This run uses the ASAP7 PDK with modified .lib files. The gates' delay, capacitance and power values were changed, so the results differ from those of the original ASAP7. The other PDK files (.lef, .gds, wire RC) are unchanged.

**config.mk**
```make
export PLATFORM = asap7
export DESIGN_NAME = nd_2to1
export DESIGN_NICKNAME = d
export VERILOG_FILES = /design/src/rtl/nd_2to1_pkg.sv /design/src/rtl/nd_msg_fifo.sv /design/src/rtl/nd_2to1.sv
export SDC_FILE = /design/constraint.sdc
export NUM_CORES = 1
export LEC_CHECK = 0
export BUFFER_PORTS_ARGS = -buffer_cell BUFx2_ASAP7_75t_R
export CAP_MARGIN = 20
export CORE_MARGIN = 2.5
export CORE_UTILIZATION = 55
export CORNER = TC
export CTS_BUF_LIST = BUFx4_ASAP7_75t_R BUFx8_ASAP7_75t_R BUFx16f_ASAP7_75t_R
export DETAILED_ROUTE_END_ITERATION = 16
export GPL_TIMING_DRIVEN = 0
export PLACE_DENSITY = 0.87
export SKIP_LAST_GASP = 1
export SYNTH_ARGS = -nofsm -noshare
export SYNTH_HDL_FRONTEND = slang
export SYNTH_SLANG_ARGS = --single-unit
export TC_NLDM_LIB_FILES = /design/modified/asap7sc7p5t_AO_RVT_TT_nldm_211120.lib /design/modified/asap7sc7p5t_INVBUF_RVT_TT_nldm_220122.lib /design/modified/asap7sc7p5t_OA_RVT_TT_nldm_211120.lib /design/modified/asap7sc7p5t_SIMPLE_RVT_TT_nldm_211120.lib /design/modified/asap7sc7p5t_SEQ_RVT_TT_nldm_220123.lib
export TNS_END_PERCENT = 30
```
**constraint.sdc**
```tcl
# times in ps, capacitances in fF
create_clock -name i_clk -period 295 [get_ports i_clk]
set_clock_uncertainty 10 [all_clocks]
set_input_delay 73.75 -clock i_clk [delete_from_list [all_inputs] [get_ports i_clk]]
set_output_delay 73.75 -clock i_clk [all_outputs]
set_load 1 [all_outputs]
```
**src/rtl/nd_2to1_pkg.sv**
```systemverilog
// nd_2to1 shared definitions: global size macros, output FSM states.
// Feature macro NS_ND_2TO1_FAIR_RR_EN selects round-robin arbitration.
`ifndef NS_2to1_FSZ
`define NS_2to1_FSZ 4
`endif
`ifndef NS_ADDRESS_SIZE
`define NS_ADDRESS_SIZE 6
`endif
`ifndef NS_DATA_SIZE
`define NS_DATA_SIZE 8
`endif
`ifndef NS_REDUN_SIZE
`define NS_REDUN_SIZE 4
`endif
`ifndef NS_ON
`define NS_ON 1'b1
`endif
`ifndef NS_OFF
`define NS_OFF 1'b0
`endif

package nd_2to1_pkg;

    typedef enum logic [1:0] {
        ST_IDLE     = 2'd0,
        ST_SEND     = 2'd1,
        ST_WAIT_LOW = 2'd2
    } snd_state_t;

    function automatic int msg_width(input int asz, input int dsz, input int rsz);
        return 2 * asz + dsz + rsz;
    endfunction

endpackage

```
**src/rtl/nd_msg_fifo.sv**
```systemverilog
// Per-input message FIFO, power-of-two depth, pointers wrap naturally.
// Packed message layout is {src, dst, dat, red}.
`ifndef NS_2to1_FSZ
`define NS_2to1_FSZ 4
`endif
`ifndef NS_ADDRESS_SIZE
`define NS_ADDRESS_SIZE 6
`endif
`ifndef NS_DATA_SIZE
`define NS_DATA_SIZE 8
`endif
`ifndef NS_REDUN_SIZE
`define NS_REDUN_SIZE 4
`endif

module nd_msg_fifo
    import nd_2to1_pkg::*;
#(
    parameter int FSZ = `NS_2to1_FSZ,
    parameter int ASZ = `NS_ADDRESS_SIZE,
    parameter int DSZ = `NS_DATA_SIZE,
    parameter int RSZ = `NS_REDUN_SIZE,
    localparam int MW = msg_width(ASZ, DSZ, RSZ)
) (
    input  logic          i_clk,
    input  logic          reset,
    input  logic          push,
    input  logic          pop,
    input  logic [MW-1:0] din,
    output logic [MW-1:0] dout,
    output logic          full,
    output logic          empty
);

    localparam int PW = $clog2(FSZ);
    localparam logic [PW:0] FULL_CNT = FSZ[PW:0];

    logic [MW-1:0] mem [FSZ];
    logic [PW-1:0] head;
    logic [PW-1:0] tail;
    logic [PW:0]   count;
    logic          wr;
    logic          rd;

    assign full  = (count == FULL_CNT);
    assign empty = (count == '0);
    assign wr    = push && !full;
    assign rd    = pop && !empty;
    assign dout  = mem[head];

    always_ff @(posedge i_clk) begin
        if (wr) mem[tail] <= din;
    end

    always_ff @(posedge i_clk or negedge reset) begin
        if (!reset) begin
            head  <= '0;
            tail  <= '0;
            count <= '0;
        end else begin
            if (wr) tail <= tail + 1'b1;
            if (rd) head <= head + 1'b1;
            unique case ({wr, rd})
                2'b10:   count <= count + 1'b1;
                2'b01:   count <= count - 1'b1;
                default: count <= count;
            endcase
        end
    end

endmodule

```
**src/rtl/nd_2to1.sv**
```systemverilog
// Two-input to one-output 4-phase message merger with per-input FIFOs.
// Define NS_ND_2TO1_FAIR_RR_EN for round-robin, otherwise input 0 has priority.
`ifndef NS_2to1_FSZ
`define NS_2to1_FSZ 4
`endif
`ifndef NS_ADDRESS_SIZE
`define NS_ADDRESS_SIZE 6
`endif
`ifndef NS_DATA_SIZE
`define NS_DATA_SIZE 8
`endif
`ifndef NS_REDUN_SIZE
`define NS_REDUN_SIZE 4
`endif
`ifndef NS_ON
`define NS_ON 1'b1
`endif
`ifndef NS_OFF
`define NS_OFF 1'b0
`endif

module nd_2to1
    import nd_2to1_pkg::*;
#(
    parameter int FSZ = `NS_2to1_FSZ,
    parameter int ASZ = `NS_ADDRESS_SIZE,
    parameter int DSZ = `NS_DATA_SIZE,
    parameter int RSZ = `NS_REDUN_SIZE,
    localparam int MW = msg_width(ASZ, DSZ, RSZ)
) (
    input  logic           i_clk,
    input  logic           reset,
    output logic           ready,
    input  logic           rcv0_req,
    output logic           rcv0_ack,
    input  logic [ASZ-1:0] rcv0_src,
    input  logic [ASZ-1:0] rcv0_dst,
    input  logic [DSZ-1:0] rcv0_dat,
    input  logic [RSZ-1:0] rcv0_red,
    input  logic           rcv1_req,
    output logic           rcv1_ack,
    input  logic [ASZ-1:0] rcv1_src,
    input  logic [ASZ-1:0] rcv1_dst,
    input  logic [DSZ-1:0] rcv1_dat,
    input  logic [RSZ-1:0] rcv1_red,
    output logic           snd0_req,
    input  logic           snd0_ack,
    output logic [ASZ-1:0] snd0_src,
    output logic [ASZ-1:0] snd0_dst,
    output logic [DSZ-1:0] snd0_dat,
    output logic [RSZ-1:0] snd0_red
);

    logic [MW-1:0] din0;
    logic [MW-1:0] din1;
    logic [MW-1:0] dout0;
    logic [MW-1:0] dout1;
    logic [MW-1:0] out_q;
    logic          full0;
    logic          full1;
    logic          empty0;
    logic          empty1;
    logic          push0;
    logic          push1;
    logic          pop0;
    logic          pop1;
    logic          pop_any;
    logic          grant1;
    snd_state_t    state;
    snd_state_t    state_nx;

    // First edge after reset release is the init cycle.
    always_ff @(posedge i_clk or negedge reset) begin
        if (!reset) ready <= `NS_OFF;
        else        ready <= `NS_ON;
    end

    assign din0  = {rcv0_src, rcv0_dst, rcv0_dat, rcv0_red};
    assign din1  = {rcv1_src, rcv1_dst, rcv1_dat, rcv1_red};
    assign push0 = ready && rcv0_req && !rcv0_ack && !full0;
    assign push1 = ready && rcv1_req && !rcv1_ack && !full1;

    always_ff @(posedge i_clk or negedge reset) begin
        if (!reset) begin
            rcv0_ack <= `NS_OFF;
            rcv1_ack <= `NS_OFF;
        end else begin
            if (push0)                      rcv0_ack <= `NS_ON;
            else if (rcv0_ack && !rcv0_req) rcv0_ack <= `NS_OFF;
            if (push1)                      rcv1_ack <= `NS_ON;
            else if (rcv1_ack && !rcv1_req) rcv1_ack <= `NS_OFF;
        end
    end

    nd_msg_fifo #(.FSZ(FSZ), .ASZ(ASZ), .DSZ(DSZ), .RSZ(RSZ)) u_fifo0 (
        .i_clk (i_clk),
        .reset (reset),
        .push  (push0),
        .pop   (pop0),
        .din   (din0),
        .dout  (dout0),
        .full  (full0),
        .empty (empty0)
    );

    nd_msg_fifo #(.FSZ(FSZ), .ASZ(ASZ), .DSZ(DSZ), .RSZ(RSZ)) u_fifo1 (
        .i_clk (i_clk),
        .reset (reset),
        .push  (push1),
        .pop   (pop1),
        .din   (din1),
        .dout  (dout1),
        .full  (full1),
        .empty (empty1)
    );

`ifdef NS_ND_2TO1_FAIR_RR_EN
    logic rr_fav1;

    // Favour the input that lost (or was absent from) the last grant.
    always_ff @(posedge i_clk or negedge reset) begin
        if (!reset)       rr_fav1 <= `NS_OFF;
        else if (pop_any) rr_fav1 <= !grant1;
    end

    assign grant1 = !empty1 && (empty0 || rr_fav1);
`else
    assign grant1 = empty0 && !empty1;
`endif

    assign pop0 = pop_any && !grant1;
    assign pop1 = pop_any && grant1;

    always_ff @(posedge i_clk or negedge reset) begin
        if (!reset) state <= ST_IDLE;
        else        state <= state_nx;
    end

    always_comb begin
        state_nx = state;
        unique case (state)
            ST_IDLE:     if (ready && (!empty0 || !empty1)) state_nx = ST_SEND;
            ST_SEND:     if (snd0_ack) state_nx = ST_WAIT_LOW;
            ST_WAIT_LOW: if (!snd0_ack) state_nx = ST_IDLE;
            default:     state_nx = ST_IDLE;
        endcase
    end

    always_comb begin
        snd0_req = `NS_OFF;
        pop_any  = `NS_OFF;
        unique case (state)
            ST_IDLE: pop_any  = ready && (!empty0 || !empty1);
            ST_SEND: snd0_req = `NS_ON;
            default: ;
        endcase
    end

    // Output fields only load in IDLE, so they hold through the handshake.
    always_ff @(posedge i_clk or negedge reset) begin
        if (!reset)       out_q <= '0;
        else if (pop_any) out_q <= grant1 ? dout1 : dout0;
    end

    assign {snd0_src, snd0_dst, snd0_dat, snd0_red} = out_q;

endmodule
```
**asap7_excerpts/config.mk**
```make
# Excerpt of asap7/config.mk
# The design's config.mk overrides what is set with ?=.
export DONT_USE_CELLS          = *x1p*_ASAP7* *xp*_ASAP7*
export DONT_USE_CELLS          += SDF* ICG*
export IO_PLACER_H             ?= M4
export IO_PLACER_V             ?= M5
export PLACE_DENSITY ?= 0.60
export MIN_ROUTING_LAYER       ?= M2
export MIN_CLK_ROUTING_LAYER   ?= M4
export MAX_ROUTING_LAYER       ?= M7
```
**asap7_excerpts/tech.lef**
```lef
# Excerpt of asap7/lef/asap7_tech_1x_201209.lef
LAYER M2
  TYPE ROUTING ;
  DIRECTION HORIZONTAL ;
  WIDTH 0.018 ;
  PITCH 0.045 0.036 ;
END M2
LAYER M3
  TYPE ROUTING ;
  DIRECTION VERTICAL ;
  PITCH 0.036 ;
  WIDTH 0.018 ;
END M3
LAYER M4
  TYPE ROUTING ;
  DIRECTION HORIZONTAL ;
  PITCH 0.048 ;
  WIDTH 0.024 ;
END M4
LAYER M5
  TYPE ROUTING ;
  DIRECTION VERTICAL ;
  PITCH 0.048 ;
  WIDTH 0.024 ;
END M5
LAYER M6
  TYPE ROUTING ;
  DIRECTION HORIZONTAL ;
  PITCH 0.064 ;
  WIDTH 0.032 ;
END M6
LAYER M7
  TYPE ROUTING ;
  DIRECTION VERTICAL ;
  PITCH 0.064 ;
  WIDTH 0.032 ;
  TYPE ROUTING ;
  DIRECTION VERTICAL ;
END M7
# Excerpt of asap7/lef/asap7sc7p5t_28_R_1x_220121a.lef
SITE asap7sc7p5t
  CLASS CORE ;
  SIZE 0.054 BY 0.270 ;
END asap7sc7p5t
```
**asap7_excerpts/setRC.tcl**
```tcl
# Excerpt of asap7/setRC.tcl
# Resistance in kohm and capacitance in fF, per um of wire. Final timing uses extracted values instead.
set_layer_rc -layer M2 -resistance 4.62311E-02 -capacitance 1.84542E-01
set_layer_rc -layer M3 -resistance 3.63251E-02 -capacitance 1.53955E-01
set_layer_rc -layer M4 -resistance 2.03083E-02 -capacitance 1.89434E-01
set_layer_rc -layer M5 -resistance 1.93005E-02 -capacitance 1.71593E-01
set_layer_rc -layer M6 -resistance 1.18619E-02 -capacitance 1.76146E-01
set_layer_rc -layer M7 -resistance 1.25311E-02 -capacitance 1.47030E-01
set_wire_rc -signal -resistance 3.23151E-02 -capacitance 1.73323E-01
set_wire_rc -clock -resistance 5.13971E-02 -capacitance 1.44549E-01
```
**asap7_excerpts/modified/cells.lib**
```liberty
/* Modified .lib (not the original ASAP7 values) */
/* An excerpt, not the whole library; the values are the modified ones that the flow read. Cells:
   for some kinds of gate, the type with the most instances after synthesis of the first run. Some
   cells of the worst setup path after synthesis of the first run are included. Delay tables are
   given for some arcs of that path, cut to the rows and columns near its slews and loads. Where
   several tables fit an arc's edges, the slowest sets its delay; tables that set no delay on this
   path are left out. Further tables are examples, with their first few index points only. All files
   have the units and conditions of the first. Everything else is left out. */
/* /design/modified/asap7sc7p5t_AO_RVT_TT_nldm_211120.lib (modified) */
library (asap7sc7p5t_AO_RVT_TT_nldm_211120) {
  delay_model : table_lookup;
  capacitive_load_unit (1,ff);
  leakage_power_unit : "1pW";
  time_unit : "1ps";
  voltage_unit : "1V";
  input_threshold_pct_fall : 50;
  input_threshold_pct_rise : 50;
  nom_voltage : 0.7;
  output_threshold_pct_fall : 50;
  output_threshold_pct_rise : 50;
  slew_lower_threshold_pct_fall : 10;
  slew_lower_threshold_pct_rise : 10;
  slew_upper_threshold_pct_fall : 90;
  slew_upper_threshold_pct_rise : 90;
  lu_table_template (delay_template_7x7_x1) {
    variable_1 : input_net_transition;
    variable_2 : total_output_net_capacitance;
  }
  power_lut_template (power_template_7x7_x1) {
    variable_1 : input_transition_time;
    variable_2 : total_output_net_capacitance;
  }
  cell (AO211x2_ASAP7_75t_R) {
    area : 0.23328;
    pin (Y) {
      direction : output;
      function : "(A1 * A2) + (B) + (C)";
      max_capacitance : 92.16;
      timing () {
        related_pin : "A2";
        timing_sense : positive_unate;
        timing_type : combinational;
        cell_fall (delay_template_7x7_x1) {
          index_1 ("5, 10, 20");
          index_2 ("2.88, 5.76, 11.52");
          values ( \
            "26.0379, 31.473, 41.0408", \
            "27.2725, 32.7125, 42.285", \
            "29.3463, 34.7916, 44.3611" \
          );
        }
      }
    }
    pin (A1) {
      direction : input;
      capacitance : 1.22128;
    }
    pin (A2) {
      direction : input;
      capacitance : 1.15073;
    }
    pin (B) {
      direction : input;
      capacitance : 1.10718;
    }
    pin (C) {
      direction : input;
      capacitance : 1.16082;
    }
  }
  cell (AO21x1_ASAP7_75t_R) {
    area : 0.08748;
    leakage_power () {
      value : 116.48;
    }
    pin (Y) {
      direction : output;
      function : "(A1 * A2) + (B)";
      max_capacitance : 46.08;
      internal_power () {
        related_pin : "B";
        when : "(!A1 * !A2)";
        rise_power (power_template_7x7_x1) {
          index_1 ("5, 10");
          index_2 ("0.72, 1.44");
          values ( \
            "0.0990506, 0.103023", \
            "0.0949738, 0.0987223" \
          );
        }
      }
    }
    pin (A1) {
      direction : input;
      capacitance : 0.750634;
    }
    pin (A2) {
      direction : input;
      capacitance : 0.769527;
    }
    pin (B) {
      direction : input;
      capacitance : 0.770495;
    }
  }
}
/* /design/modified/asap7sc7p5t_INVBUF_RVT_TT_nldm_220122.lib (modified) */
library (asap7sc7p5t_INVBUF_RVT_TT_nldm_211120) {
  lu_table_template (delay_template_7x7_x1) {
    variable_1 : input_net_transition;
    variable_2 : total_output_net_capacitance;
  }
  cell (BUFx2_ASAP7_75t_R) {
    area : 0.0729;
    leakage_power () {
      value : 137.79;
    }
    pin (Y) {
      direction : output;
      function : "A";
      max_capacitance : 92.16;
    }
    pin (A) {
      direction : input;
      capacitance : 0.731962;
    }
  }
  cell (BUFx6f_ASAP7_75t_R) {
    area : 0.1458;
    pin (Y) {
      direction : output;
      function : "A";
      max_capacitance : 184.32;
      timing () {
        related_pin : "A";
        timing_sense : positive_unate;
        timing_type : combinational;
        cell_fall (delay_template_7x7_x1) {
          index_1 ("20, 40");
          index_2 ("2.88, 5.76, 11.52, 23.04");
          values ( \
            "18.2839, 20.1919, 23.4322, 29.1989", \
            "23.4554, 25.458, 28.8109, 34.6249" \
          );
        }
      }
    }
    pin (A) {
      direction : input;
      capacitance : 1.64793;
    }
  }
  cell (INVx1_ASAP7_75t_R) {
    area : 0.04374;
    leakage_power () {
      value : 33.2532;
    }
    pin (Y) {
      direction : output;
      function : "!A";
      max_capacitance : 46.08;
      timing () {
        related_pin : "A";
        timing_sense : negative_unate;
        timing_type : combinational;
        cell_rise (delay_template_7x7_x1) {
          index_1 ("5, 10");
          index_2 ("0.72, 1.44, 2.88");
          values ( \
            "5.24943, 7.47935, 11.8374", \
            "6.61151, 8.82808, 13.1578" \
          );
        }
      }
    }
    pin (A) {
      direction : input;
      capacitance : 0.725316;
    }
  }
}
/* /design/modified/asap7sc7p5t_OA_RVT_TT_nldm_211120.lib (modified) */
library (asap7sc7p5t_OA_RVT_TT_nldm_211120) {
  lu_table_template (delay_template_7x7_x1) {
    variable_1 : input_net_transition;
    variable_2 : total_output_net_capacitance;
  }
  cell (OA211x2_ASAP7_75t_R) {
    area : 0.11664;
    leakage_power () {
      value : 114.081;
    }
    pin (Y) {
      direction : output;
      function : "(A1 * B * C) + (A2 * B * C)";
      max_capacitance : 92.16;
    }
    pin (A1) {
      direction : input;
      capacitance : 0.566187;
    }
    pin (A2) {
      direction : input;
      capacitance : 0.599613;
    }
    pin (B) {
      direction : input;
      capacitance : 0.456822;
    }
    pin (C) {
      direction : input;
      capacitance : 0.469167;
    }
  }
  cell (OA21x2_ASAP7_75t_R) {
    area : 0.10206;
    pin (Y) {
      direction : output;
      function : "(A1 * B) + (A2 * B)";
      max_capacitance : 92.16;
      timing () {
        related_pin : "B";
        timing_sense : positive_unate;
        timing_type : combinational;
        when : "(A1 * !A2)";
        cell_rise (delay_template_7x7_x1) {
          index_1 ("20, 40");
          index_2 ("1.44, 2.88");
          values ( \
            "31.5405, 36.1281", \
            "36.619, 41.2624" \
          );
        }
      }
    }
    pin (A1) {
      direction : input;
      capacitance : 0.643433;
    }
    pin (A2) {
      direction : input;
      capacitance : 0.678474;
    }
    pin (B) {
      direction : input;
      capacitance : 0.664279;
    }
  }
}
/* /design/modified/asap7sc7p5t_SIMPLE_RVT_TT_nldm_211120.lib (modified) */
library (asap7sc7p5t_SIMPLE_RVT_TT_nldm_211120) {
  lu_table_template (delay_template_7x7_x1) {
    variable_1 : input_net_transition;
    variable_2 : total_output_net_capacitance;
  }
  power_lut_template (power_template_7x7_x1) {
    variable_1 : input_transition_time;
    variable_2 : total_output_net_capacitance;
  }
  cell (AND2x4_ASAP7_75t_R) {
    area : 0.1458;
    pin (Y) {
      direction : output;
      function : "(A * B)";
      max_capacitance : 184.32;
      timing () {
        related_pin : "A";
        timing_sense : positive_unate;
        timing_type : combinational;
        cell_fall (delay_template_7x7_x1) {
          index_1 ("80, 160");
          index_2 ("2.88, 5.76, 11.52");
          values ( \
            "35.636, 38.6234, 43.4508", \
            "47.5377, 50.7889, 55.9072" \
          );
        }
      }
    }
    pin (A) {
      direction : input;
      capacitance : 1.16601;
    }
    pin (B) {
      direction : input;
      capacitance : 1.12452;
    }
  }
  cell (AND4x1_ASAP7_75t_R) {
    area : 0.10206;
    leakage_power () {
      value : 57.1192;
    }
    pin (Y) {
      direction : output;
      function : "(A * B * C * D)";
      max_capacitance : 46.08;
    }
    pin (A) {
      direction : input;
      capacitance : 0.677867;
    }
    pin (B) {
      direction : input;
      capacitance : 0.629874;
    }
    pin (C) {
      direction : input;
      capacitance : 0.626207;
    }
    pin (D) {
      direction : input;
      capacitance : 0.647268;
    }
  }
  cell (NAND2x1_ASAP7_75t_R) {
    area : 0.08748;
    leakage_power () {
      value : 80.2872;
    }
    pin (Y) {
      direction : output;
      function : "(!A) + (!B)";
      max_capacitance : 46.08;
      timing () {
        related_pin : "B";
        timing_sense : negative_unate;
        timing_type : combinational;
        cell_rise (delay_template_7x7_x1) {
          index_1 ("10, 20, 40");
          index_2 ("0.72, 1.44");
          values ( \
            "12.1944, 15.8023", \
            "15.9701, 20.1359", \
            "21.3311, 27.0148" \
          );
        }
      }
      internal_power () {
        related_pin : "B";
        rise_power (power_template_7x7_x1) {
          index_1 ("5, 10, 20");
          index_2 ("0.72, 1.44, 2.88");
          values ( \
            "0.201651, 0.209672, 0.216169", \
            "0.193718, 0.200002, 0.207272", \
            "0.18587, 0.190652, 0.197895" \
          );
        }
      }
    }
    pin (A) {
      direction : input;
      capacitance : 0.950576;
    }
    pin (B) {
      direction : input;
      capacitance : 0.950718;
    }
  }
  cell (NOR2x1_ASAP7_75t_R) {
    area : 0.08748;
    leakage_power () {
      value : 75.4978;
    }
    pin (Y) {
      direction : output;
      function : "(!A * !B)";
      max_capacitance : 46.08;
      timing () {
        related_pin : "A";
        timing_sense : negative_unate;
        timing_type : combinational;
        cell_rise (delay_template_7x7_x1) {
          index_1 ("5, 10");
          index_2 ("0.72, 1.44");
          values ( \
            "7.21701, 9.39869", \
            "8.38622, 10.5851" \
          );
        }
      }
    }
    pin (A) {
      direction : input;
      capacitance : 1.35184;
    }
    pin (B) {
      direction : input;
      capacitance : 1.37319;
    }
  }
  cell (OR2x2_ASAP7_75t_R) {
    area : 0.08748;
    leakage_power () {
      value : 117.145;
    }
    pin (Y) {
      direction : output;
      function : "(A) + (B)";
      max_capacitance : 92.16;
    }
    pin (A) {
      direction : input;
      capacitance : 0.714471;
    }
    pin (B) {
      direction : input;
      capacitance : 0.734277;
    }
  }
  cell (OR3x2_ASAP7_75t_R) {
    area : 0.10206;
    pin (Y) {
      direction : output;
      function : "(A) + (B) + (C)";
      max_capacitance : 92.16;
      timing () {
        related_pin : "C";
        timing_sense : positive_unate;
        timing_type : combinational;
        cell_fall (delay_template_7x7_x1) {
          index_1 ("10, 20, 40, 80");
          index_2 ("5.76, 11.52");
          values ( \
            "35.6579, 44.0704", \
            "37.2232, 45.6282", \
            "40.1607, 48.5211", \
            "45.0247, 53.5694" \
          );
        }
      }
    }
    pin (A) {
      direction : input;
      capacitance : 0.833959;
    }
    pin (B) {
      direction : input;
      capacitance : 0.777068;
    }
    pin (C) {
      direction : input;
      capacitance : 0.818463;
    }
  }
  cell (TIEHIx1_ASAP7_75t_R) {
    area : 0.04374;
    leakage_power () {
      value : 0.613783;
    }
    pin (H) {
      direction : output;
      function : "1";
    }
  }
  cell (XNOR2x2_ASAP7_75t_R) {
    area : 0.16038;
    leakage_power () {
      value : 279.114;
    }
    pin (Y) {
      direction : output;
      function : "(A * B) + (!A * !B)";
      max_capacitance : 92.16;
      timing () {
        related_pin : "A";
        timing_sense : positive_unate;
        timing_type : combinational;
        when : "B";
        cell_rise (delay_template_7x7_x1) {
          index_1 ("5, 10, 20");
          index_2 ("1.44, 2.88, 5.76");
          values ( \
            "18.3222, 21.4143, 26.7245", \
            "19.2882, 22.3799, 27.6912", \
            "21.1692, 24.2507, 29.5421" \
          );
        }
      }
    }
    pin (A) {
      direction : input;
      capacitance : 0.953202;
    }
    pin (B) {
      direction : input;
      capacitance : 0.921541;
    }
  }
}
/* /design/modified/asap7sc7p5t_SEQ_RVT_TT_nldm_220123.lib (modified) */
library (asap7sc7p5t_SEQ_RVT_TT_nldm_220123) {
  lu_table_template (delay_template_7x7) {
    variable_1 : input_net_transition;
    variable_2 : total_output_net_capacitance;
  }
  power_lut_template (passive_power_template_7x1) {
    variable_1 : input_transition_time;
  }
  cell (DFFASRHQNx1_ASAP7_75t_R) {
    area : 0.37908;
    pin (QN) {
      direction : output;
      function : "IQN";
      max_capacitance : 46.08;
      timing () {
        related_pin : "CLK";
        timing_sense : non_unate;
        timing_type : rising_edge;
        cell_fall (delay_template_7x7) {
          index_1 ("5, 10");
          index_2 ("5.76, 11.52");
          values ( \
            "92.7421, 117.599", \
            "94.7307, 119.593" \
          );
        }
      }
    }
    pin (CLK) {
      direction : input;
      capacitance : 0.472157;
    }
    pin (D) {
      direction : input;
      capacitance : 0.572913;
    }
    pin (RESETN) {
      direction : input;
      capacitance : 0.754586;
    }
    pin (SETN) {
      direction : input;
      capacitance : 1.10104;
    }
    ff (IQN,IQNN) {
      clear : "!SETN";
      clocked_on : "CLK";
      next_state : "!D";
      preset : "!RESETN";
    }
  }
  cell (DFFHQNx1_ASAP7_75t_R) {
    area : 0.2916;
    leakage_power () {
      value : 257.305;
    }
    pin (QN) {
      direction : output;
      function : "IQN";
      max_capacitance : 46.08;
    }
    pin (CLK) {
      direction : input;
      capacitance : 0.484231;
      internal_power () {
        when : "(!D * !QN)";
        fall_power (passive_power_template_7x1) {
          index_1 ("5, 10");
          values ( \
            "0.56236, 0.558997" \
          );
        }
      }
    }
    pin (D) {
      direction : input;
      capacitance : 0.569998;
    }
    ff (IQN,IQNN) {
      clocked_on : "CLK";
      next_state : "!D";
    }
  }
}
```
Results with the modified .lib:
[Cells and area after synthesis of the first run, for the excerpt's cell types]
Instances and area
  AO21x1: count 200, area 17.496 µm²
  DFFHQNx1: count 192, area 55.987 µm²
  NAND2x1: count 124, area 10.848 µm²
  INVx1: count 114, area 4.986 µm²
  NOR2x1: count 99, area 8.661 µm²
  OA211x2: count 73, area 8.515 µm²
  OA21x2: count 73, area 7.450 µm²
  BUFx2: count 59, area 4.301 µm²
  AND4x1: count 50, area 5.103 µm²
  DFFASRHQNx1: count 43, area 16.300 µm²
  OR2x2: count 24, area 2.100 µm²
  XNOR2x2: count 12, area 1.925 µm²
  BUFx6f: count 11, area 1.604 µm²
  AO211x2: count 2, area 0.467 µm²
  OR3x2: count 2, area 0.204 µm²
  AND2x4: count 1, area 0.146 µm²
  TIEHIx1: count 1, area 0.044 µm²
  types not in the excerpt (16): count 101, area 11.679 µm²
  total: count 1181, area 157.814 µm²

[Worst setup path after synthesis of the first run, arc by arc]
No wires, ideal clock.
Launch
  kind: reg2reg
  launch clock arrival: 0.0 ps
Arcs
  DFFASRHQNx1: timing arc CLK -> QN, edge in and out rise -> fall, slew at the input 0.0 ps, fanout 7, output load 8.28 fF, cell delay 101.6 ps, output arrival 101.6 ps
  AND2x4: timing arc A -> Y, edge in and out fall -> fall, slew at the input 82.7 ps, fanout 3, output load 3.69 fF, cell delay 36.9 ps, output arrival 138.5 ps
  AO211x2: timing arc A2 -> Y, edge in and out fall -> fall, slew at the input 12.0 ps, fanout 6, output load 5.39 fF, cell delay 32.4 ps, output arrival 170.9 ps
  OR3x2: timing arc C -> Y, edge in and out fall -> fall, slew at the input 23.7 ps, fanout 4, output load 7.37 fF, cell delay 40.1 ps, output arrival 211.0 ps
  BUFx6f: timing arc A -> Y, edge in and out fall -> fall, slew at the input 26.6 ps, fanout 10, output load 9.51 fF, cell delay 24.1 ps, output arrival 235.1 ps
  NAND2x1: timing arc B -> Y, edge in and out fall -> rise, slew at the input 13.6 ps, fanout 1, output load 0.66 fF, cell delay 13.3 ps, output arrival 248.4 ps
  OA21x2: timing arc B -> Y, edge in and out rise -> rise, slew at the input 21.6 ps, fanout 1, output load 0.57 fF, cell delay 29.2 ps, output arrival 277.6 ps
At the end point
  arrival: 277.6 ps
  data required time: 261.8 ps
  setup slack: -15.7 ps

Results with the modified .lib:
==> results.cfg, run 1 <==
[setup_path]
path_max_fanout = 2
endpoint_kind = output port
worstPathArrival_ps = 215
rrSetupSlack_ps = -2
start_kind = flip-flop
required_ps = 211
worstReg2RegStart = ready
path_class = flip-flop to output port
r2r_cells = 6
worstReg2RegEnd = u_fifo0.mem[3][5]

[sta]
worst_pin_slew_ps = 177
setup_slack_ps = -3.41
relSlewSlack = 0.446
final_hold_viol_count = 0
setup-violations-final = 9
rsz0062_at_grt = true
finalCritPeriodShare = 1.01
slew_viol_final = 0
fin_tns_setup_ps = -11.3
finalCriticalPeriod_ps = 298
fmax_mhz = 3350

[worst_hold_path]
hp-class = primary input to asynchronous set/reset pin

[routing]
wl_per_cell_um = 2.24
finalWirelength_mm = 3.44
ant_nets = 0
drt-pass1-iter-count = 4
routed_via_density = 7.27
first_iter_violations = 272
drc = 0
via_count = 11200

[global_route]
grt_first_pass_wirelength_mm = 5.33
grt_max_degree = 44
gr-total-overflow = 0
grt_pass1_vias = 10300
track_usage = 0.0839

[synthesis]
ys_ff_latch = 235
yosys_warnings = 1
synth_flop_cell = DFFHQNx1
ys_seq_area_frac = 0.458
async_flop_share = 0.183
synth_area_um2 = 158
avgSynthCellArea_um2 = 0.134
synthCells = 1181
synth_cell_types = 33

[clocking]
clk_latency_ps = 88
clock-sinks = 235
cts_tree = built
h-tree-depth = 1
clk_pin_slew_ps = 16
cts.path.max_buffers = 3
root_buffer = BUFx4
cts_buffers = 22

[layout]
seqCellArea_um2 = 72.3
multi_input_area_um2 = 72.4
drive_gt1_frac = 0.342
fin_nets = 1453
antennaDiodeCount = 0
fill_cells = 1365
area_growth_pct = 14.5

[power_and_ir_drop]
switching_share = 0.381
seq_power_share = 0.412
leakage_nw = 141
switchingPower_mw = 1.99
pwr-share-comb = 0.480
clockPowerShare = 0.108
intPower_mw = 3.24
worst_ir_drop_vdd_uv = 9690
powerDensity_mw_per_mm2 = 29000

[floorplan]
ios = 81
die_w_um = 21.9
fp.dieH_um = 21.9
row_count = 61
core_um2 = 277
start_util = 0.569
die_area_um2 = 481

[flow_run]
maxCapViolCount = 0

[placement]
dp_worst_setup_slack_ps = -40.3
gp_congestion = 0.562
port_buffers = 80
place_hpwl_mm = 2.54

[run_status]
status = finished, violations left
violations = negative setup slack
==> repair_timing <==
action                     4_1_cts  5_1_grt
hold buffers                    52        0
setup buffers                   15        5
pin swaps                        1        1
setup endpoints to repair      168       98
resized for setup                6       10
hold endpoints to repair       117        0
==> Yosys cell counts, types with 2 or more instances <==
cell / number / share of area
AO211x2: 2 / 0.0030
DFFHQNx1: 192 / 0.35
BUFx6f: 11 / 0.010
INVx1: 114 / 0.032
AND3x2: 2 / 0.0013
BUFx4f: 3 / 0.0022
OA21x2: 73 / 0.047
OR3x1: 5 / 0.0028
DFFASRHQNx1: 43 / 0.10
OA211x2: 73 / 0.054
NOR2x1: 99 / 0.055
OR2x2: 24 / 0.013
AND4x1: 50 / 0.032
AO21x1: 200 / 0.11
AND2x2: 6 / 0.0033
AOI211x1: 2 / 0.0022
XNOR2x2: 12 / 0.012
OR3x2: 2 / 0.0013
OAI21x1: 25 / 0.018
AND3x1: 7 / 0.0039
INVx2: 3 / 0.0011
BUFx2: 59 / 0.027
AO32x1: 25 / 0.018
BUFx12f: 4 / 0.0067
NAND2x1: 124 / 0.069
BUFx3: 14 / 0.0078
==> layer usage <==
metal  up-vias  track usage  wire [um]
M5           0       0.0185        123
M4          88       0.0202        369
M6           0            0          0
M7           -            0          0
M2        6030        0.183       1190
M1        4387            -          -
M3         666        0.183       1760
==> worst max-delay path by stage <==
stage,endpoint,slack (ps),from
3_3_place_gp,u_fifo1.count[2],-38,u_fifo0.count[0]
5_1_grt,snd0_req,-12,state[0]
4_1_cts,u_fifo1.mem[0][22],-8,u_fifo1.count[1]
2_1_floorplan,u_fifo0.mem[3][11],-13,u_fifo0.count[0]
3_5_place_dp,u_fifo1.count[2],-40,u_fifo0.count[0]
6_report,snd0_req,-3,state[0]
==> through the flow <==
stage | hold slack, ps | power, mW | area, um2 | util | instances
after floorplan | 39.4 | 4.24 | 160 | - | 1224
after global placement | 57.8 | 4.57 | 170 | 0.612 | 1426
after detailed placement | 58.1 | 4.61 | 170 | 0.612 | 1426
after CTS | 3.29 | 5.21 | 180 | 0.648 | 1531
after global routing | 2.78 | 5.40 | 181 | 0.651 | 1536
final | 2.40 | 5.23 | 181 | 0.651 | 1536
==> sequential cells by signal, summed over array words and instances (netlist names) <==
name	count
out_q	24
rcv0_ack	1
rcv1_ack	1
ready	1
state	2
u_fifo0.count	3
u_fifo0.head	2
u_fifo0.mem	96
u_fifo0.tail	2
u_fifo1.count	3
u_fifo1.head	2
u_fifo1.mem	96
u_fifo1.tail	2
==> final cells by class <==
class,count,share of cell area
plain buffers,91,0.0504
clock buffers,25,0.0230
clock inverters,13,0.00371
inverters,117,0.0286
multi-input cells,737,0.401
flip-flops and latches,235,0.400
well taps,122,0.0197
tie cells,44,0.0107
repair buffers,152,0.0631
==> power by group through the flow <==
stage / combinational (mW) / clock (mW) / sequential [mW]
2_1_floorplan: 2.07 / 0 / 2.18
3_3_place_gp: 2.37 / 0 / 2.20
3_5_place_dp: 2.40 / 0 / 2.21
4_1_cts: 2.49 / 0.565 / 2.15
5_1_grt: 2.62 / 0.596 / 2.18
6_report: 2.51 / 0.565 / 2.15
==> cells in the final DEF, fill, tap and decap left out <==
cell type,synthesis,layout
AO21x1,200,199
DFFHQNx1,192,192
BUFx2,59,185
INVx1,114,123
NAND2x1,124,114
NOR2x1,99,99
OA21x2,73,73
OA211x2,73,73
AND4x1,50,50
TIEHIx1,1,44
DFFASRHQNx1,43,43
BUFx3,14,37
OAI21x1,25,25
AO32x1,25,25
OR2x2,24,24
BUFx8,0,22
XNOR2x2,12,12
BUFx6f,11,11
NAND2x2,0,10
BUFx12f,4,7
AND3x1,7,7
AND2x2,6,6
INVx2,3,6
OR3x1,5,5
BUFx4,0,3
AOI211x1,2,2
AND3x2,2,2
AO211x2,2,2
OR3x2,2,2
BUFx4f,3,2
AND2x4,1,1
AND3x4,1,1
NAND3x2,1,1
BUFx5,0,1
AO21x2,0,1
XOR2x2,1,1
AOI21x1,1,1
AOI22x1,1,1
INVx5,0,1
==> logic make-up (layout without fill, tap and decap cells) <==
group / count (synthesis) / after routing / synth area share
AO/OA/AOI/OAI: 402 / 402 / 0.256
AND/OR/NAND/NOR: 322 / 322 / 0.186
flip-flops: 235 / 235 / 0.458
buffers and inverters: 208 / 398 / 0.0868
XOR/XNOR: 13 / 13 / 0.0132
other: 1 / 44 / 0.000277
==> critical path, stage by stage (launching register included) <==
cell and delay, ps:
DFFASRHQNx1 74, INVx1 16, AND2x2 21, BUFx3 15
No activity file was read; power rests on OpenSTA's default activity.
==> inputs of run 2 (changes only) <==
--- a/config.mk
+++ b/config.mk
@@ -14,6 +14,7 @@
 export DETAILED_ROUTE_END_ITERATION = 16
 export GPL_TIMING_DRIVEN = 0
 export PLACE_DENSITY = 0.87
+export SKIP_CTS_REPAIR_TIMING = 1
 export SKIP_LAST_GASP = 1
 export SYNTH_ARGS = -nofsm -noshare
 export SYNTH_HDL_FRONTEND = slang
Results with the modified .lib:
==> results.cfg, run 2 (synthesized netlist as in run 1, its figures left out) <==
[layout]
final_common_cell = AO21x1
area_growth_pct = 18.0
antennaDiodeCount = 0
drive_gt1_frac = 0.373
stdcell_count = 1557
layout_common_cells = AO21x1, DFFHQNx1, BUFx2
fill_cells = 1303
fin_nets = 1474
reg_top3 = u_fifo0.mem: 96 flops, u_fifo1.mem: 96 flops, out_q: 24 flops

[clocking]
cts_tree = built
clk_latency_ps = 88
root_buffer = BUFx4
clock-sinks = 235
h-tree-depth = 1
clk_pin_slew_ps = 16
cts.path.max_buffers = 3
cts_buffers = 22

[setup_path]
path_max_fanout = 7
worstReg2RegEnd = u_fifo0.mem[1][22]
start_kind = flip-flop
worstReg2RegStart = ready
rrSetupSlack_ps = -18
r2r_cells = 6
endpoint_kind = flip-flop
worstPathArrival_ps = 381
required_ps = 364
path_class = flip-flop to flip-flop

[sta]
setup-violations-final = 138
worst_pin_slew_ps = 173
final_hold_viol_count = 0
finalCritPeriodShare = 1.06
relSlewSlack = 0.459
fmax_mhz = 3200
setup_slack_ps = -17.7
rsz0062_at_grt = true
slew_viol_final = 0
finalCriticalPeriod_ps = 313

[floorplan]
row_count = 61
die_w_um = 21.9
core_um2 = 277
fp.dieH_um = 21.9
ios = 81
die_area_um2 = 481
start_util = 0.569

[routing]
drt-pass1-iter-count = 4
route.m4.wl_um = 399
ant_nets = 0
wl_m2_mm = 1.20
first_iter_violations = 295
finalWirelength_mm = 3.58
wl_per_cell_um = 2.30
routed_via_density = 7.29
drc = 0
wl_m3_mm = 1.85
via_count = 11400

[global_route]
grt_first_pass_wirelength_mm = 5.20
track_usage = 0.0824
gr-total-overflow = 0
grt_pass1_vias = 9993
grt_max_degree = 44

[placement]
place_inst = 1426
gp_congestion = 0.562
dp_worst_setup_slack_ps = -40.3
place_hpwl_mm = 2.54
port_buffers = 80

[power_and_ir_drop]
powerDensity_mw_per_mm2 = 28700
clockPowerShare = 0.106
leakage_nw = 152
seq_power_share = 0.409
pwr-share-comb = 0.485
switching_share = 0.383
switchingPower_mw = 2.04
worst_ir_drop_vdd_uv = 9600
intPower_mw = 3.29

[worst_hold_path]
hp-class = primary input to asynchronous set/reset pin

[flow_run]
maxCapViolCount = 0

[run_status]
violations = negative setup slack
status = finished, violations left
run 2: area by class of cell:
cell class / count / area (um2) / share of cell area
plain buffers: 91 / 9.74 / 0.0523
well taps: 122 / 3.56 / 0.0191
clock inverters: 13 / 0.671 / 0.00360
tie cells: 44 / 1.92 / 0.0103
repair buffers: 173 / 14.3 / 0.0769
flip-flops and latches: 235 / 72.3 / 0.388
inverters: 117 / 5.16 / 0.0277
multi-input cells: 737 / 74.3 / 0.399
clock buffers: 25 / 4.16 / 0.0223
run 2: worst max-delay path by stage:
| stage | start | endpoint | slack [ps] | cells past startpoint |
|---|---|---|---|---|
| final | ready | u_fifo0.mem[1][22] | -18 | 6 |
| after global placement | u_fifo0.count[0] | u_fifo1.count[2] | -38 | 5 |
| after CTS | u_fifo0.count[0] | u_fifo1.count[2] | -47 | 5 |
| after global routing | state[0] | snd0_req | -25 | 3 |
| after floorplan | u_fifo0.count[0] | u_fifo0.mem[3][11] | -13 | 6 |
| after detailed placement | u_fifo0.count[0] | u_fifo1.count[2] | -40 | 5 |
run 2: worst max-delay path, stage by stage (launching register included):
cell         delay, ps
DFFASRHQNx1         95
BUFx3               31
AO211x2             28
OR3x2               41
BUFx6f              29
BUFx4               32
OA21x2              32
run 2: through the flow:
step           hold WS [ps]  power [mW]  setup TNS [ps]  instance area [um2]   util
3_3_place_gp           57.8        4.57           -3413                  170  0.612
2_1_floorplan          39.4        4.24            -690                  160      -
6_report               2.90        5.34           -1256                  186  0.671
4_1_cts               -11.6        5.16           -3484                  175  0.629
3_5_place_dp           58.1        4.61           -3699                  170  0.612
5_1_grt                2.71        5.50           -2381                  186  0.671
run 2: power by group through the flow:
stage	clock, mW	sequential [mW]	combinational [mW]
floorplan	0	2.18	2.07
global route	0.595	2.21	2.70
detailed placement	0	2.21	2.40
finish	0.566	2.18	2.59
CTS	0.565	2.18	2.41
global placement	0	2.20	2.37
run 2: per-layer routing:
layer | global-route usage | vias to the layer above | share of wire
M7 | 0 | - | 0
M6 | 0 | 0 | 0
M5 | 0.0231 | 0 | 0.035
M4 | 0.0237 | 94 | 0.11
M3 | 0.176 | 729 | 0.52
M2 | 0.176 | 6101 | 0.33
M1 | - | 4429 | -
==> inputs of run 3 (changes only) <==
--- a/config.mk
+++ b/config.mk
@@ -18,6 +18,8 @@
 export SKIP_LAST_GASP = 1
 export SYNTH_ARGS = -nofsm -noshare
 export SYNTH_HDL_FRONTEND = slang
+export SYNTH_HIERARCHICAL = 1
+export SYNTH_MINIMUM_KEEP_SIZE = 0
 export SYNTH_SLANG_ARGS = --single-unit
 export TC_NLDM_LIB_FILES = /design/modified/asap7sc7p5t_AO_RVT_TT_nldm_211120.lib /design/modified/asap7sc7p5t_INVBUF_RVT_TT_nldm_220122.lib /design/modified/asap7sc7p5t_OA_RVT_TT_nldm_211120.lib /design/modified/asap7sc7p5t_SIMPLE_RVT_TT_nldm_211120.lib /design/modified/asap7sc7p5t_SEQ_RVT_TT_nldm_220123.lib
 export TNS_END_PERCENT = 30
Results with the modified .lib:
==> results.cfg, run 3 <==
[floorplan]
die_area_um2 = 506
die_w_um = 22.5
start_util = 0.559
core_um2 = 301
fp.dieH_um = 22.5
row_count = 64
ios = 81

[power_and_ir_drop]
power_mw = 5.74
powerDensity_mw_per_mm2 = 29100
leakage_nw = 159
worst_ir_drop_vdd_uv = 7880

[layout]
drive_gt1_frac = 0.383
stdcell_area_um2 = 197
fin_nets = 1585
reg_top3 = u_fifo0/mem: 96 flops, u_fifo1/mem: 96 flops, out_q: 24 flops
seqCellArea_um2 = 72.3
multi_input_area_um2 = 81.8
fill_cells = 1404
final_common_cell = AO21x1
antennaDiodeCount = 0
area_growth_pct = 17.1
layout_common_cells = AO21x1, DFFHQNx1, BUFx2
stdcell_count = 1676

[run_status]
violations = negative setup slack
status = finished, violations left

[clocking]
clock-sinks = 235
clk_pin_slew_ps = 16
cts_buffers = 22
cts.path.max_buffers = 3
clk_latency_ps = 87
h-tree-depth = 1
cts_tree = built
root_buffer = BUFx4

[sta]
setup-violations-final = 230
setup_slack_ps = -64.3
fmax_mhz = 2780
relSlewSlack = 0.432
finalCriticalPeriod_ps = 359
worst_pin_slew_ps = 182
fin_tns_setup_ps = -11087
slew_viol_final = 0
finalCritPeriodShare = 1.22
final_hold_viol_count = 0
rsz0062_at_grt = true

[placement]
port_buffers = 80
placed_area_um2 = 181
gp_congestion = 0.594
place_hpwl_mm = 2.65
dp_worst_setup_slack_ps = -76.0
place_inst = 1521

[synthesis]
synth_top_area_frac = 0.333
yosys_warnings = 34
synth_cell_types = 29
synthCells = 1272
async_flop_share = 0.183
synthMostInstantiatedCell = AO21x1
synth_commonest_cells = AO21x1, DFFHQNx1, NOR2x1, INVx1, NAND2x1
synth_area_um2 = 168
ys_seq_area_frac = 0.429
synth_flop_cell = DFFHQNx1
avgSynthCellArea_um2 = 0.132
ys_ff_latch = 235
synthTopCellsByArea = DFFHQNx1, AO21x1, DFFASRHQNx1
netlist.top_cell.by_area = DFFHQNx1

[global_route]
track_usage = 0.0819
gr-total-overflow = 0
grt_max_degree = 44
grt_pass1_vias = 10600
grt_first_pass_wirelength_mm = 5.44

[setup_path]
path_max_fanout = 8
required_ps = 357
endpoint_kind = flip-flop
worstReg2RegStart = u_fifo1/count[1]
worstPathArrival_ps = 421
start_kind = flip-flop
crit_start = u_fifo1/count[1]
path_class = flip-flop to flip-flop

[routing]
drc = 0
finalWirelength_mm = 3.82
route.m4.wl_um = 540
drt-pass1-iter-count = 4
wl_m2_mm = 1.31
via_count = 12300
wl_per_cell_um = 2.28
ant_nets = 0
first_iter_violations = 213
routed_via_density = 7.33
wl_m3_mm = 1.84

[worst_hold_path]
hp-class = primary input to asynchronous set/reset pin

[flow_run]
maxCapViolCount = 0
## run 3: cell count changes after synthesis, sizes merged, moves of 42 or more
cell  before  now
AND3      10   79
AND4      50    1
AO21     200  242
NOR2      99  151
## run 3: worst paths after layout
check                                endpoint  slack [ps]  depth (start not counted)
min                                  state[1]           8                          2
max in group asynchronous    u_fifo1/count[1]         214                          2
min in group i_clk          u_fifo1/mem[1][8]           8                          3
max                        u_fifo1/mem[1][20]         -64                         10
min reg2reg                 u_fifo1/mem[1][2]          59                          2
max reg2reg                u_fifo1/mem[1][20]         -64                         10
## run 3: kinds of logic after synthesis
family,synth area share
compound gates,0.285
xor+xnor,0.00953
buf+inv,0.0886
flops,0.429
other cells,0.000779
simple gates,0.186
## run 3: layer usage
metal / part of all wire / global-route usage / vias to the layer above
M3: 0.48 / 0.161 / 992
M7: 0 / 0 / -
M6: 0 / 0 / 0
M1: - / - / 4691
M2: 0.34 / 0.191 / 6506
M4: 0.14 / 0.0211 / 99
M5: 0.034 / 0.0247 / 0
## run 3: area by class of cell
type | count | share of cell area
inverters | 141 | 0.0320
clock buffers | 28 | 0.0230
clock inverters | 12 | 0.00355
multi-input cells | 795 | 0.415
flip-flops and latches | 235 | 0.367
repair buffers | 195 | 0.0797
well taps | 128 | 0.0189
tie cells | 44 | 0.00976
plain buffers | 98 | 0.0519
## run 3: worst max-delay path, cell delays in order (launching register included)
cell and delay (ps):
DFFASRHQNx1 77, BUFx3 28, NAND2x2 14, NOR2x1 13
NOR2x1 13, AND3x4 28, OA211x2 50, BUFx6f 21
NAND2x2 36, BUFx3 31, AO21x2 21
## run 3: stage by stage
| stage | hold WS (ps) | utilization |
|---|---|---|
| final | 7.73 | 0.654 |
| after global routing | 3.92 | 0.654 |
| after CTS | -6.55 | 0.617 |
| after detailed placement | 58.7 | 0.600 |
| after global placement | 58.0 | 0.600 |
| after floorplan | 39.4 | - |
## run 3: report_power, final
part,switching (mW),total [mW],internal [mW]
Clock,0.341,0.595,0.254
Combinational,1.54,3.02,1.47
Sequential,0.369,2.12,1.76
